==> src/rtl/score_board.sv <==
// Air-hockey scoring engine: per-player BCD goal counters, win detection with
// one-hot winner, and a time-multiplexed common-anode seven-segment scan.
module score_board #(
   parameter int NUM_PLAYERS  = 2,
   parameter int DIGITS       = 2,
   parameter int WIN_SCORE    = 7,
   parameter int REFRESH_DIV  = 25000,
   parameter int BLINK_FRAMES = 64
) (
   input  logic                            clk,
   input  logic                            rst_n,
   input  logic [NUM_PLAYERS-1:0]          goal,
   input  logic                            clear,
   output logic [NUM_PLAYERS*DIGITS*4-1:0] score_bcd,
   output logic                            game_over,
   output logic [NUM_PLAYERS-1:0]          winner,
   output logic [NUM_PLAYERS*DIGITS-1:0]   an,
   output logic [7:0]                      seg
);

   localparam int N     = NUM_PLAYERS * DIGITS;
   localparam int SW    = DIGITS * 4;
   localparam int CNT_W = (REFRESH_DIV > 1) ? $clog2(REFRESH_DIV) : 1;
   localparam int IDX_W = (N > 1) ? $clog2(N) : 1;
   localparam int BLK_W = (BLINK_FRAMES > 1) ? $clog2(BLINK_FRAMES) : 1;

   function automatic logic [SW-1:0] to_bcd(input int value);
      logic [SW-1:0] r;
      int            v;
      r = '0;
      v = value;
      for (int d = 0; d < DIGITS; d++) begin
         r[d*4 +: 4] = 4'(v % 10);
         v = v / 10;
      end
      return r;
   endfunction

   localparam logic [SW-1:0] WIN_BCD   = to_bcd(WIN_SCORE);
   localparam logic [SW-1:0] ALL_NINES = to_bcd(10**DIGITS - 1);

   // Ripple-carry BCD increment that sticks at all nines instead of wrapping.
   function automatic logic [SW-1:0] bcd_inc(input logic [SW-1:0] v);
      logic [SW-1:0] r;
      logic          carry;
      r     = v;
      carry = 1'b1;
      if (v == ALL_NINES) return v;
      for (int d = 0; d < DIGITS; d++) begin
         if (carry) begin
            if (r[d*4 +: 4] == 4'd9) begin
               r[d*4 +: 4] = 4'd0;
            end else begin
               r[d*4 +: 4] = r[d*4 +: 4] + 4'd1;
               carry       = 1'b0;
            end
         end
      end
      return r;
   endfunction

   function automatic logic [6:0] seg7(input logic [3:0] v);
      case (v)
         4'd0:    return 7'b1000000;
         4'd1:    return 7'b1111001;
         4'd2:    return 7'b0100100;
         4'd3:    return 7'b0110000;
         4'd4:    return 7'b0011001;
         4'd5:    return 7'b0010010;
         4'd6:    return 7'b0000010;
         4'd7:    return 7'b1111000;
         4'd8:    return 7'b0000000;
         4'd9:    return 7'b0010000;
         default: return 7'h7F;
      endcase
   endfunction

   logic [NUM_PLAYERS-1:0] goal_q;
   logic [NUM_PLAYERS-1:0] point;
   logic [N*4-1:0]         score_q, score_d;
   logic                   over_q, over_d;
   logic [NUM_PLAYERS-1:0] winner_q, winner_d;
   logic [SW-1:0]          inc;

   // ---------------------------------------------------------------------
   // Scoring
   // ---------------------------------------------------------------------
   // NOTE: every variable written here gets a default first, so no path
   // leaves it unassigned and no latch is inferred.
   always_comb begin
      point    = goal & ~goal_q;
      score_d  = score_q;
      over_d   = over_q;
      winner_d = winner_q;
      inc      = '0;
      if (clear) begin
         score_d  = '0;
         over_d   = 1'b0;
         winner_d = '0;
      end else if (!over_q) begin
         for (int p = 0; p < NUM_PLAYERS; p++) begin
            if (point[p]) begin
               inc                   = bcd_inc(score_q[p*SW +: SW]);
               score_d[p*SW +: SW]   = inc;
               if (inc == WIN_BCD) begin
                  winner_d[p] = 1'b1;
                  over_d      = 1'b1;
               end
            end
         end
      end
   end

   // NOTE: state registers use non-blocking assignments so every flop samples
   // the pre-edge values of the others, independent of process order.
   always_ff @(posedge clk or negedge rst_n) begin
      if (!rst_n) begin
         goal_q   <= '0;
         score_q  <= '0;
         over_q   <= 1'b0;
         winner_q <= '0;
      end else begin
         goal_q   <= goal;
         score_q  <= score_d;
         over_q   <= over_d;
         winner_q <= winner_d;
      end
   end

   assign score_bcd = score_q;
   assign game_over = over_q;
   assign winner    = winner_q;

   // ---------------------------------------------------------------------
   // Display scan and blink
   // ---------------------------------------------------------------------
   logic [CNT_W-1:0] scan_cnt;
   logic [IDX_W-1:0] digit_idx;
   logic [BLK_W-1:0] blink_cnt;
   logic             blink_phase;
   logic             scan_step;
   logic             frame_wrap;
   logic [N-1:0]     an_q;
   logic [7:0]       seg_q;
   logic [7:0]       glyph [N];
   logic [3:0]       dig;
   logic             lead;

   assign scan_step  = (scan_cnt == CNT_W'(REFRESH_DIV - 1));
   assign frame_wrap = scan_step && (digit_idx == IDX_W'(N - 1));

   // Glyph for every digit position; lead tracks "all higher digits are zero".
   always_comb begin
      dig  = '0;
      lead = 1'b1;
      for (int i = 0; i < N; i++) glyph[i] = 8'hFF;
      for (int p = 0; p < NUM_PLAYERS; p++) begin
         lead = 1'b1;
         for (int d = DIGITS - 1; d >= 0; d--) begin
            dig  = score_q[(p*DIGITS + d)*4 +: 4];
            lead = lead & (dig == 4'd0);
            if (over_q && blink_phase && winner_q[p]) begin
               glyph[p*DIGITS + d] = 8'hFF;
            end else begin
               glyph[p*DIGITS + d][7]   = !((d == 0) && (p > 0));
               glyph[p*DIGITS + d][6:0] = ((d > 0) && lead) ? 7'h7F : seg7(dig);
            end
         end
      end
   end

   always_ff @(posedge clk or negedge rst_n) begin
      if (!rst_n) begin
         scan_cnt  <= '0;
         digit_idx <= '0;
         an_q      <= '1;
         seg_q     <= 8'hFF;
      end else begin
         scan_cnt <= scan_step ? '0 : scan_cnt + CNT_W'(1);
         if (scan_step) begin
            digit_idx <= frame_wrap ? '0 : digit_idx + IDX_W'(1);
            an_q      <= ~(N'(1) << digit_idx);
            seg_q     <= glyph[digit_idx];
         end
      end
   end

   // Blink counts whole frames only while the game is over.
   always_ff @(posedge clk or negedge rst_n) begin
      if (!rst_n) begin
         blink_cnt   <= '0;
         blink_phase <= 1'b0;
      end else if (clear) begin
         blink_cnt   <= '0;
         blink_phase <= 1'b0;
      end else if (!over_q) begin
         blink_cnt <= '0;
      end else if (frame_wrap) begin
         if (blink_cnt == BLK_W'(BLINK_FRAMES - 1)) begin
            blink_cnt   <= '0;
            blink_phase <= ~blink_phase;
         end else begin
            blink_cnt <= blink_cnt + BLK_W'(1);
         end
      end
   end

   assign an  = an_q;
   assign seg = seg_q;

endmodule

==> config.mk <==
export PLATFORM = ihp-sg13g2
export DESIGN_NAME = score_board
export DESIGN_NICKNAME = d
export VERILOG_FILES = /design/src/rtl/score_board.sv
export SDC_FILE = /design/constraint.sdc
export NUM_CORES = 1
export LEC_CHECK = 0
export BUFFER_PORTS_ARGS = -buffer_cell sg13g2_buf_4
export CELL_PAD_IN_SITES_DETAIL_PLACEMENT = 1
export CELL_PAD_IN_SITES_GLOBAL_PLACEMENT = 2
export CORE_ASPECT_RATIO = 0.5
export CORE_MARGIN = 22
export CORE_UTILIZATION = 25
export CTS_BUF_LIST = sg13g2_buf_4 sg13g2_buf_8 sg13g2_buf_16
export CTS_CLUSTER_SIZE = 4
export DETAILED_ROUTE_END_ITERATION = 8
export PLACE_DENSITY_LB_ADDON = 0.1
export SLEW_MARGIN = 25
export SYNTH_ARGS = -nofsm -noshare
export SYNTH_HDL_FRONTEND = slang
export SYNTH_SLANG_ARGS = --single-unit
export TNS_END_PERCENT = 100
==> constraint.sdc <==
create_clock -name clk -period 1.7 [get_ports clk]
set_input_delay 0.51 -clock clk [delete_from_list [all_inputs] [get_ports clk]]
set_output_delay 0.51 -clock clk [all_outputs]
set_load 0.03 [all_outputs]
==> run metrics, run 1 <==
yosys warns 1; Sink Count 57; H-tree depth 4; row count 30; final hold violations 0; Max-slew headroom 89.14%; pins over their fanout limit 1; placed insts 498; core footprint 26,070 um^2; GRT Total Usage 4.819%; largest net degree at the start of global routing 17; number of library cell types mapped by synthesis 36; gr ovfl total 0; DRT antenna net count 0; mean post-synth cell area 14.75 um^2; Worst setup EP type flop; Worst EP required 1.87 ns; # Taps 0; CTS tree built; Peak VDD IR 6.141 mV; PortBufs 35; post-synthesis sequential area ratio 42.17%; WHS Path Cells 2; final wirelength 15,310 um; Tmin final 1.473 ns; Metal3 wire length 7365 um; clk root buf buf_8; Seq cells post-synth 57; synth top area cells dfrbpq_1 (42%), nor2_1 (5.6%), o21ai_1 (5.1%); via count 3,158; Die ar. 43,620 um^2; CTS resizes 0; top-area cell type share of the netlist area 42.17%; critical-path maximum fanout 8; Switching Fraction 16.07%; IO Count 36; CP max stage cell or4_1; initial core utilization 25.40%; Slowest Stage Delay on Critical Path 0.35 ns; RSZ-0062 raised after global routing false; Crit path depth 5; Reg power frac 46.7%; Non-Filler Instances 522; CTS Hold Buffers Added 0; Die Wd 274.2 um; measured slew at the worst slew-check pin 0.2724 ns; Main synth FF type dfrbpq_1; max-slew violation count 0; clock share of power 50.8%; Fin Setup TNS 0 ns; Peak Freq 678.9 MHz; WP data arrival 1.65 ns; Sw Pwr 0.0006258 W; Reg2Reg Depth 5; DRC Markers 0; cells along the critical path nand3_1 > or4_1 > nor2_2 > buf_1 > mux2_1; Pleak 1131 nW; kind of critical path flop to flop; GP Congestion 0.4706; die height 159.1 um; CTS Buf Count 17; failing checks max-fanout violations; worst hold path class flop to flop; CP top delay family simple AND/OR/NAND/NOR gates; Buf+Inv Stages, Crit Path 1; vias in the first global route 3,529; Post-synth top cells dfrbpq_1 (57), nor2_1 (51), o21ai_1 (37), nand2_1 (34), a21oi_1 (33); Worst setup SP type flop; Gate power share 2.5%; cell taking the most area after synthesis dfrbpq_1; Syn Nets 454; Synth Cell Area 6623 um^2; outcome complete, but fails checks; Metal4 WL 47 um; ANT cells 0; final net count 522; share of layout cells above drive strength 1 13.41%; initial DRC count 115; Final period util 86.65%; most common cell in the synthesized netlist dfrbpq_1; final core utilization 30.45%; initial antenna violation count 0; Post-CTS Setup Repair Bufs 0; Clock Tree Buf Depth 2; wire per inst 29.32 um; Vias/cell 6.050; worst-skew pair later-pin latency 0.30 ns; endpoints failing setup 0; dpl hpwl 12,070 um; Cells after Synth 449; max cap viols 0; wl on Metal2 7893 um; Internal 0.003267 W; skew final 0.009059 ns; area grow syn2layout 19.86%; router iterations before antenna repair 4; pwr dens 490.5 nW/um^2; first-pass GRT wire length 24,110 um; clock slew at reported path FFs 0.03 ns
layout by cell type, fill, tap and decap left out, types with 16 or more instances in the layout:
| cell | netlist | final |
|---|---|---|
| a21oi_1 | 33 | 33 |
| o21ai_1 | 37 | 37 |
| inv_1 | 25 | 32 |
| nor2_1 | 51 | 51 |
| buf_1 | 23 | 48 |
| nand2_1 | 34 | 34 |
| buf_4 | 6 | 35 |
| buf_16 | 0 | 16 |
| dfrbpq_1 | 57 | 57 |
| xnor2_1 | 18 | 18 |
worst reg2reg max path: cells and delay by family, from the launching register on:
family / cells / stage delay, ns
muxes: 1 / 0.19
and+or+nand+nor: 3 / 0.73
buffers and inverters: 1 / 0.21
DFF: 1 / 0.23
worst paths after layout:
path	startpoint	endpoint	slack, ns
min in group asynchronous	rst_n	score_bcd[7]$_DFFE_PN0P_	0.44
hold reg to reg	an[1]$_DFFE_PN1P_	an[1]$_DFFE_PN1P_	0.29
setup reg to reg	scan_cnt[0]$_DFF_PN0_	seg[6]$_DFFE_PN1P_	0.23
setup / recovery	scan_cnt[0]$_DFF_PN0_	seg[6]$_DFFE_PN1P_	0.23
hold / removal	an[1]$_DFFE_PN1P_	an[1]$_DFFE_PN1P_	0.29
max in group asynchronous	rst_n	score_bcd[12]$_DFFE_PN0P_	0.86
cells by family after synthesis:
logic type                synth area share [%]
buffers and inverters                    8.165
muxes                                    1.644
DFF                                      42.17
xor gates and xnor gates                 6.137
AOI/OAI and AO/OA                        15.09
and+or+nand+nor                          26.80
flip-flops by register name (all words and copies together), names as in the netlist:
name         flops
scan_cnt        15
blink_phase      1
digit_idx        2
score_bcd       16
game_over        1
an               4
seg              8
goal_q           2
winner           2
blink_cnt        6
area by class of cell:
cell class	instances	area (um^2)
clock buffers	17	749.3
clock inverters	7	38.10
fillers	1901	18130
flip-flops and latches	57	2792
inverters	26	143.3
multi-input cells	326	3290
repair buffers	89	925.3
per-stage QoR:
step | power, W | area, um^2 | hold WS, ns | setup WS [ns]
3_5_place_dp | 0.001935 | 7151 | 0.2805 | 0.2225
4_1_cts | 0.003931 | 7938 | 0.2882 | 0.1756
2_1_floorplan | 0.001881 | 6623 | 0.2622 | 0.4619
5_1_grt | 0.004013 | 7938 | 0.2754 | 0.07199
3_3_place_gp | 0.001936 | 7151 | 0.2823 | 0.2540
6_report | 0.003894 | 7938 | 0.2865 | 0.2270
power by group through the flow:
stage | Clock [W] | Sequential [W] | Combinational [W]
floorplan | 0 | 0.00184 | 0.0000454
global placement | 0 | 0.00183 | 0.000103
detailed placement | 0 | 0.00183 | 0.000102
CTS | 0.00201 | 0.00182 | 0.000103
global route | 0.00208 | 0.00182 | 0.000113
finish | 0.00198 | 0.00182 | 0.0000992
routing by layer:
| metal | vias to the layer above | share of wire, % | GRT usage, % |
|---|---|---|---|
| Metal1 | 1719 | - | - |
| Metal2 | 1431 | 52 | 11.10 |
| Metal3 | 8 | 48 | 8.443 |
| Metal4 | 0 | 0.31 | 0 |
| Metal5 | - | 0 | 0 |
Note: power is estimated with default switching activity, not from simulation.
==> run 2, diff against run 1 <==
--- a/config.mk
+++ b/config.mk
@@ -14,9 +14,10 @@
 export CTS_BUF_LIST = sg13g2_buf_4 sg13g2_buf_8 sg13g2_buf_16
 export CTS_CLUSTER_SIZE = 4
 export DETAILED_ROUTE_END_ITERATION = 8
+export GPL_TIMING_DRIVEN = 0
 export PLACE_DENSITY_LB_ADDON = 0.1
 export SLEW_MARGIN = 25
 export SYNTH_ARGS = -nofsm -noshare
 export SYNTH_HDL_FRONTEND = slang
 export SYNTH_SLANG_ARGS = --single-unit
-export TNS_END_PERCENT = 100
+export TNS_END_PERCENT = 10
==> run 2 against run 1 <==
The run still ends with max-fanout violations unresolved; cell count increased by 4.0%; total power up 0.65%; fmax decreased by 3.4%.
==> run metrics, run 2 (synthesized netlist as in run 1, its figures left out) <==
Worst setup EP type flop; initial DRC count 122 (+6.1%); endpoints failing setup 0 (unchanged); Slowest Stage Delay on Critical Path 0.23 ns (-0.12 ns); wire per inst 31.79 um (+8.4%); fin area 8168 um^2 (+2.9%); vias in the first global route 3,732 (+5.8%); max-slew violation count 0 (unchanged); measured slew at the worst slew-check pin 0.3046 ns (+0.03219 ns); Reg power frac 46.3% (-0.4 points); first-pass GRT wire length 26,650 um (+11%); DRC Markers 0 (unchanged); setup ws final 0.1748 ns (-0.05224 ns); Peak VDD IR 5.042 mV (-18%); Worst setup SP type flop; # Taps 0 (unchanged); cells along the critical path nand3_1 > or4_1 > buf_4 > nor2_2 > buf_8 > buf_2 > buf_8 > buf_2 > xnor2_1; Gate power share 2.7% (+0.2 points); Tmin final 1.525 ns (+0.05224 ns); CP max stage cell or4_1; Sink Count 57 (unchanged); largest net degree at the start of global routing 17 (unchanged); final wirelength 17,260 um (+13%); # fillers 1,903 (+0.11%); area post-placement 7377 um^2 (+3.2%); CTS tree built; failing checks max-fanout violations; gr ovfl total 0 (unchanged); WP data arrival 1.69 ns (+0.04 ns); skew final 0.007531 ns (-0.001528 ns); critical-path maximum fanout 8 (unchanged); Worst EP required 1.86 ns (about the same); placed insts 519 (+4.2%); Worst R2R Start scan_cnt[0]$_DFF_PN0_; PortBufs 34 (-2.9%); clock share of power 50.9% (about the same); pwr dens 479.8 nW/um^2 (-2.2%); total power draw 0.003919 W (+0.65%); kind of critical path flop to flop; pins over their fanout limit 1 (unchanged); die height 159.1 um (unchanged); CTS Buf Count 17 (unchanged); Non-Filler Instances 543 (+4.0%); H-tree depth 4 (unchanged); GRT Total Usage 5.340% (+0.52 points); Die Wd 274.2 um (unchanged); Hold Crit Start seg[5]$_DFFE_PN1P_; outcome complete, but fails checks; Die ar. 43,620 um^2 (unchanged); initial core utilization 25.40% (unchanged); router iterations before antenna repair 4 (unchanged); initial antenna violation count 0 (unchanged); GP Congestion 0.4713 (+0.15%); Post-CTS Setup Repair Bufs 0 (unchanged); Pleak 1122 nW (-0.81%); Sw Pwr 0.0006525 W (+4.3%); Reg2Reg Setup Slack 0.17 ns (-0.05 ns); max FFs per register 16 (unchanged); worst hold path class flop to flop; final hold violations 0 (unchanged); final net count 543 (+4.0%); Switching Fraction 16.65% (+0.58 points); worst slack, placed -0.04625 ns (-0.2688 ns); dpl hpwl 13,410 um (+11%); ANT cells 0 (unchanged); worst-skew pair later-pin latency 0.29 ns (about the same); Max-slew headroom 87.85% (-1.3 points); max cap viols 0 (unchanged); Peak Freq 655.6 MHz (-3.4%); Vias/cell 6.015 (-0.58%); Clock Tree Buf Depth 2 (unchanged); DRT antenna net count 0 (unchanged); RSZ-0062 raised after global routing false; area grow syn2layout 23.34%; core footprint 26,070 um^2 (unchanged); clock slew at reported path FFs 0.03 ns (about the same); via count 3,266 (+3.4%); clk root buf buf_8; IO Count 36 (unchanged); Critical path origin scan_cnt[0]$_DFF_PN0_; commonest non-fill, non-tap cells in the layout buf_1 (57), dfrbpq_1 (57), nor2_1 (51); row count 30 (unchanged); Internal 0.003266 W (about the same); share of layout cells above drive strength 1 15.10% (+1.7 points); Final period util 89.72% (+3.1 points)
==> run 2: changes by cell type in the layout (fill, tap and decap cells not counted) <==
cell	previous run	this run
buf_1	48	57
buf_4	35	40
buf_8	2	4
buf_2	5	10
==> run 2: power groups by stage <==
stage	combinational, W	clock, W	sequential (W)
6_report	0.000108	0.00200	0.00182
3_5_place_dp	0.000110	0	0.00183
2_1_floorplan	0.0000454	0	0.00184
3_3_place_gp	0.0000990	0	0.00183
4_1_cts	0.000111	0.00204	0.00182
5_1_grt	0.000120	0.00210	0.00182
==> run 2: layer usage <==
metal / vias to the layer above / GRT usage, % / wire, um
Metal1: 1757 / - / -
Metal2: 1495 / 12.13 / 8902
Metal3: 14 / 9.495 / 8305
Metal4: 0 / 0 / 52
Metal5: - / 0 / 0
==> run 2: path summary, 6_finish.rpt <==
check | end | cells past startpoint
min reg2reg | seg[5]$_DFFE_PN1P_ | 2
min | seg[5]$_DFFE_PN1P_ | 2
max reg2reg | digit_idx[0]$_DFFE_PN0P_ | 9
max | digit_idx[0]$_DFFE_PN0P_ | 9
max in group asynchronous | game_over$_DFF_PN0_ | 4
min in group asynchronous | seg[4]$_DFFE_PN1P_ | 2
==> run 2: what timing repair did <==
| action | in CTS | in global routing |
|---|---|---|
| setup endpoints to repair | 4 | 7 |
| hold buffers | 0 | 0 |
| gates resized for setup | 1 | 1 |
| pin swaps | 0 | 0 |
==> run 2: final cells by class <==
cell class / instances / area, um^2 / share of cell area [%]
plain buffers: 40 / 397.4 / 4.865
clock buffers: 17 / 749.3 / 9.174
clock inverters: 7 / 38.10 / 0.4665
flip-flops and latches: 57 / 2792 / 34.18
repair buffers: 70 / 758.4 / 9.285
multi-input cells: 326 / 3290 / 40.27
inverters: 26 / 143.3 / 1.755
==> run 2: critical path: cells and delay by family, from the launching register on <==
family / cells / cell delay [ns]
buffers and inverters: 5 / 0.59
DFF: 1 / 0.22
xor gates and xnor gates: 1 / 0.11
and+or+nand+nor: 3 / 0.47
==> run 2: through the flow <==
step,TNS (ns),utilization [%],hold WS (ns)
after global routing,0,31.33,0.2805
after floorplan,0,-,0.2622
after global placement,0,27.29,0.2783
final,0,31.33,0.2833
after CTS,0,31.32,0.2869
after detailed placement,-0.04625,28.30,0.2797
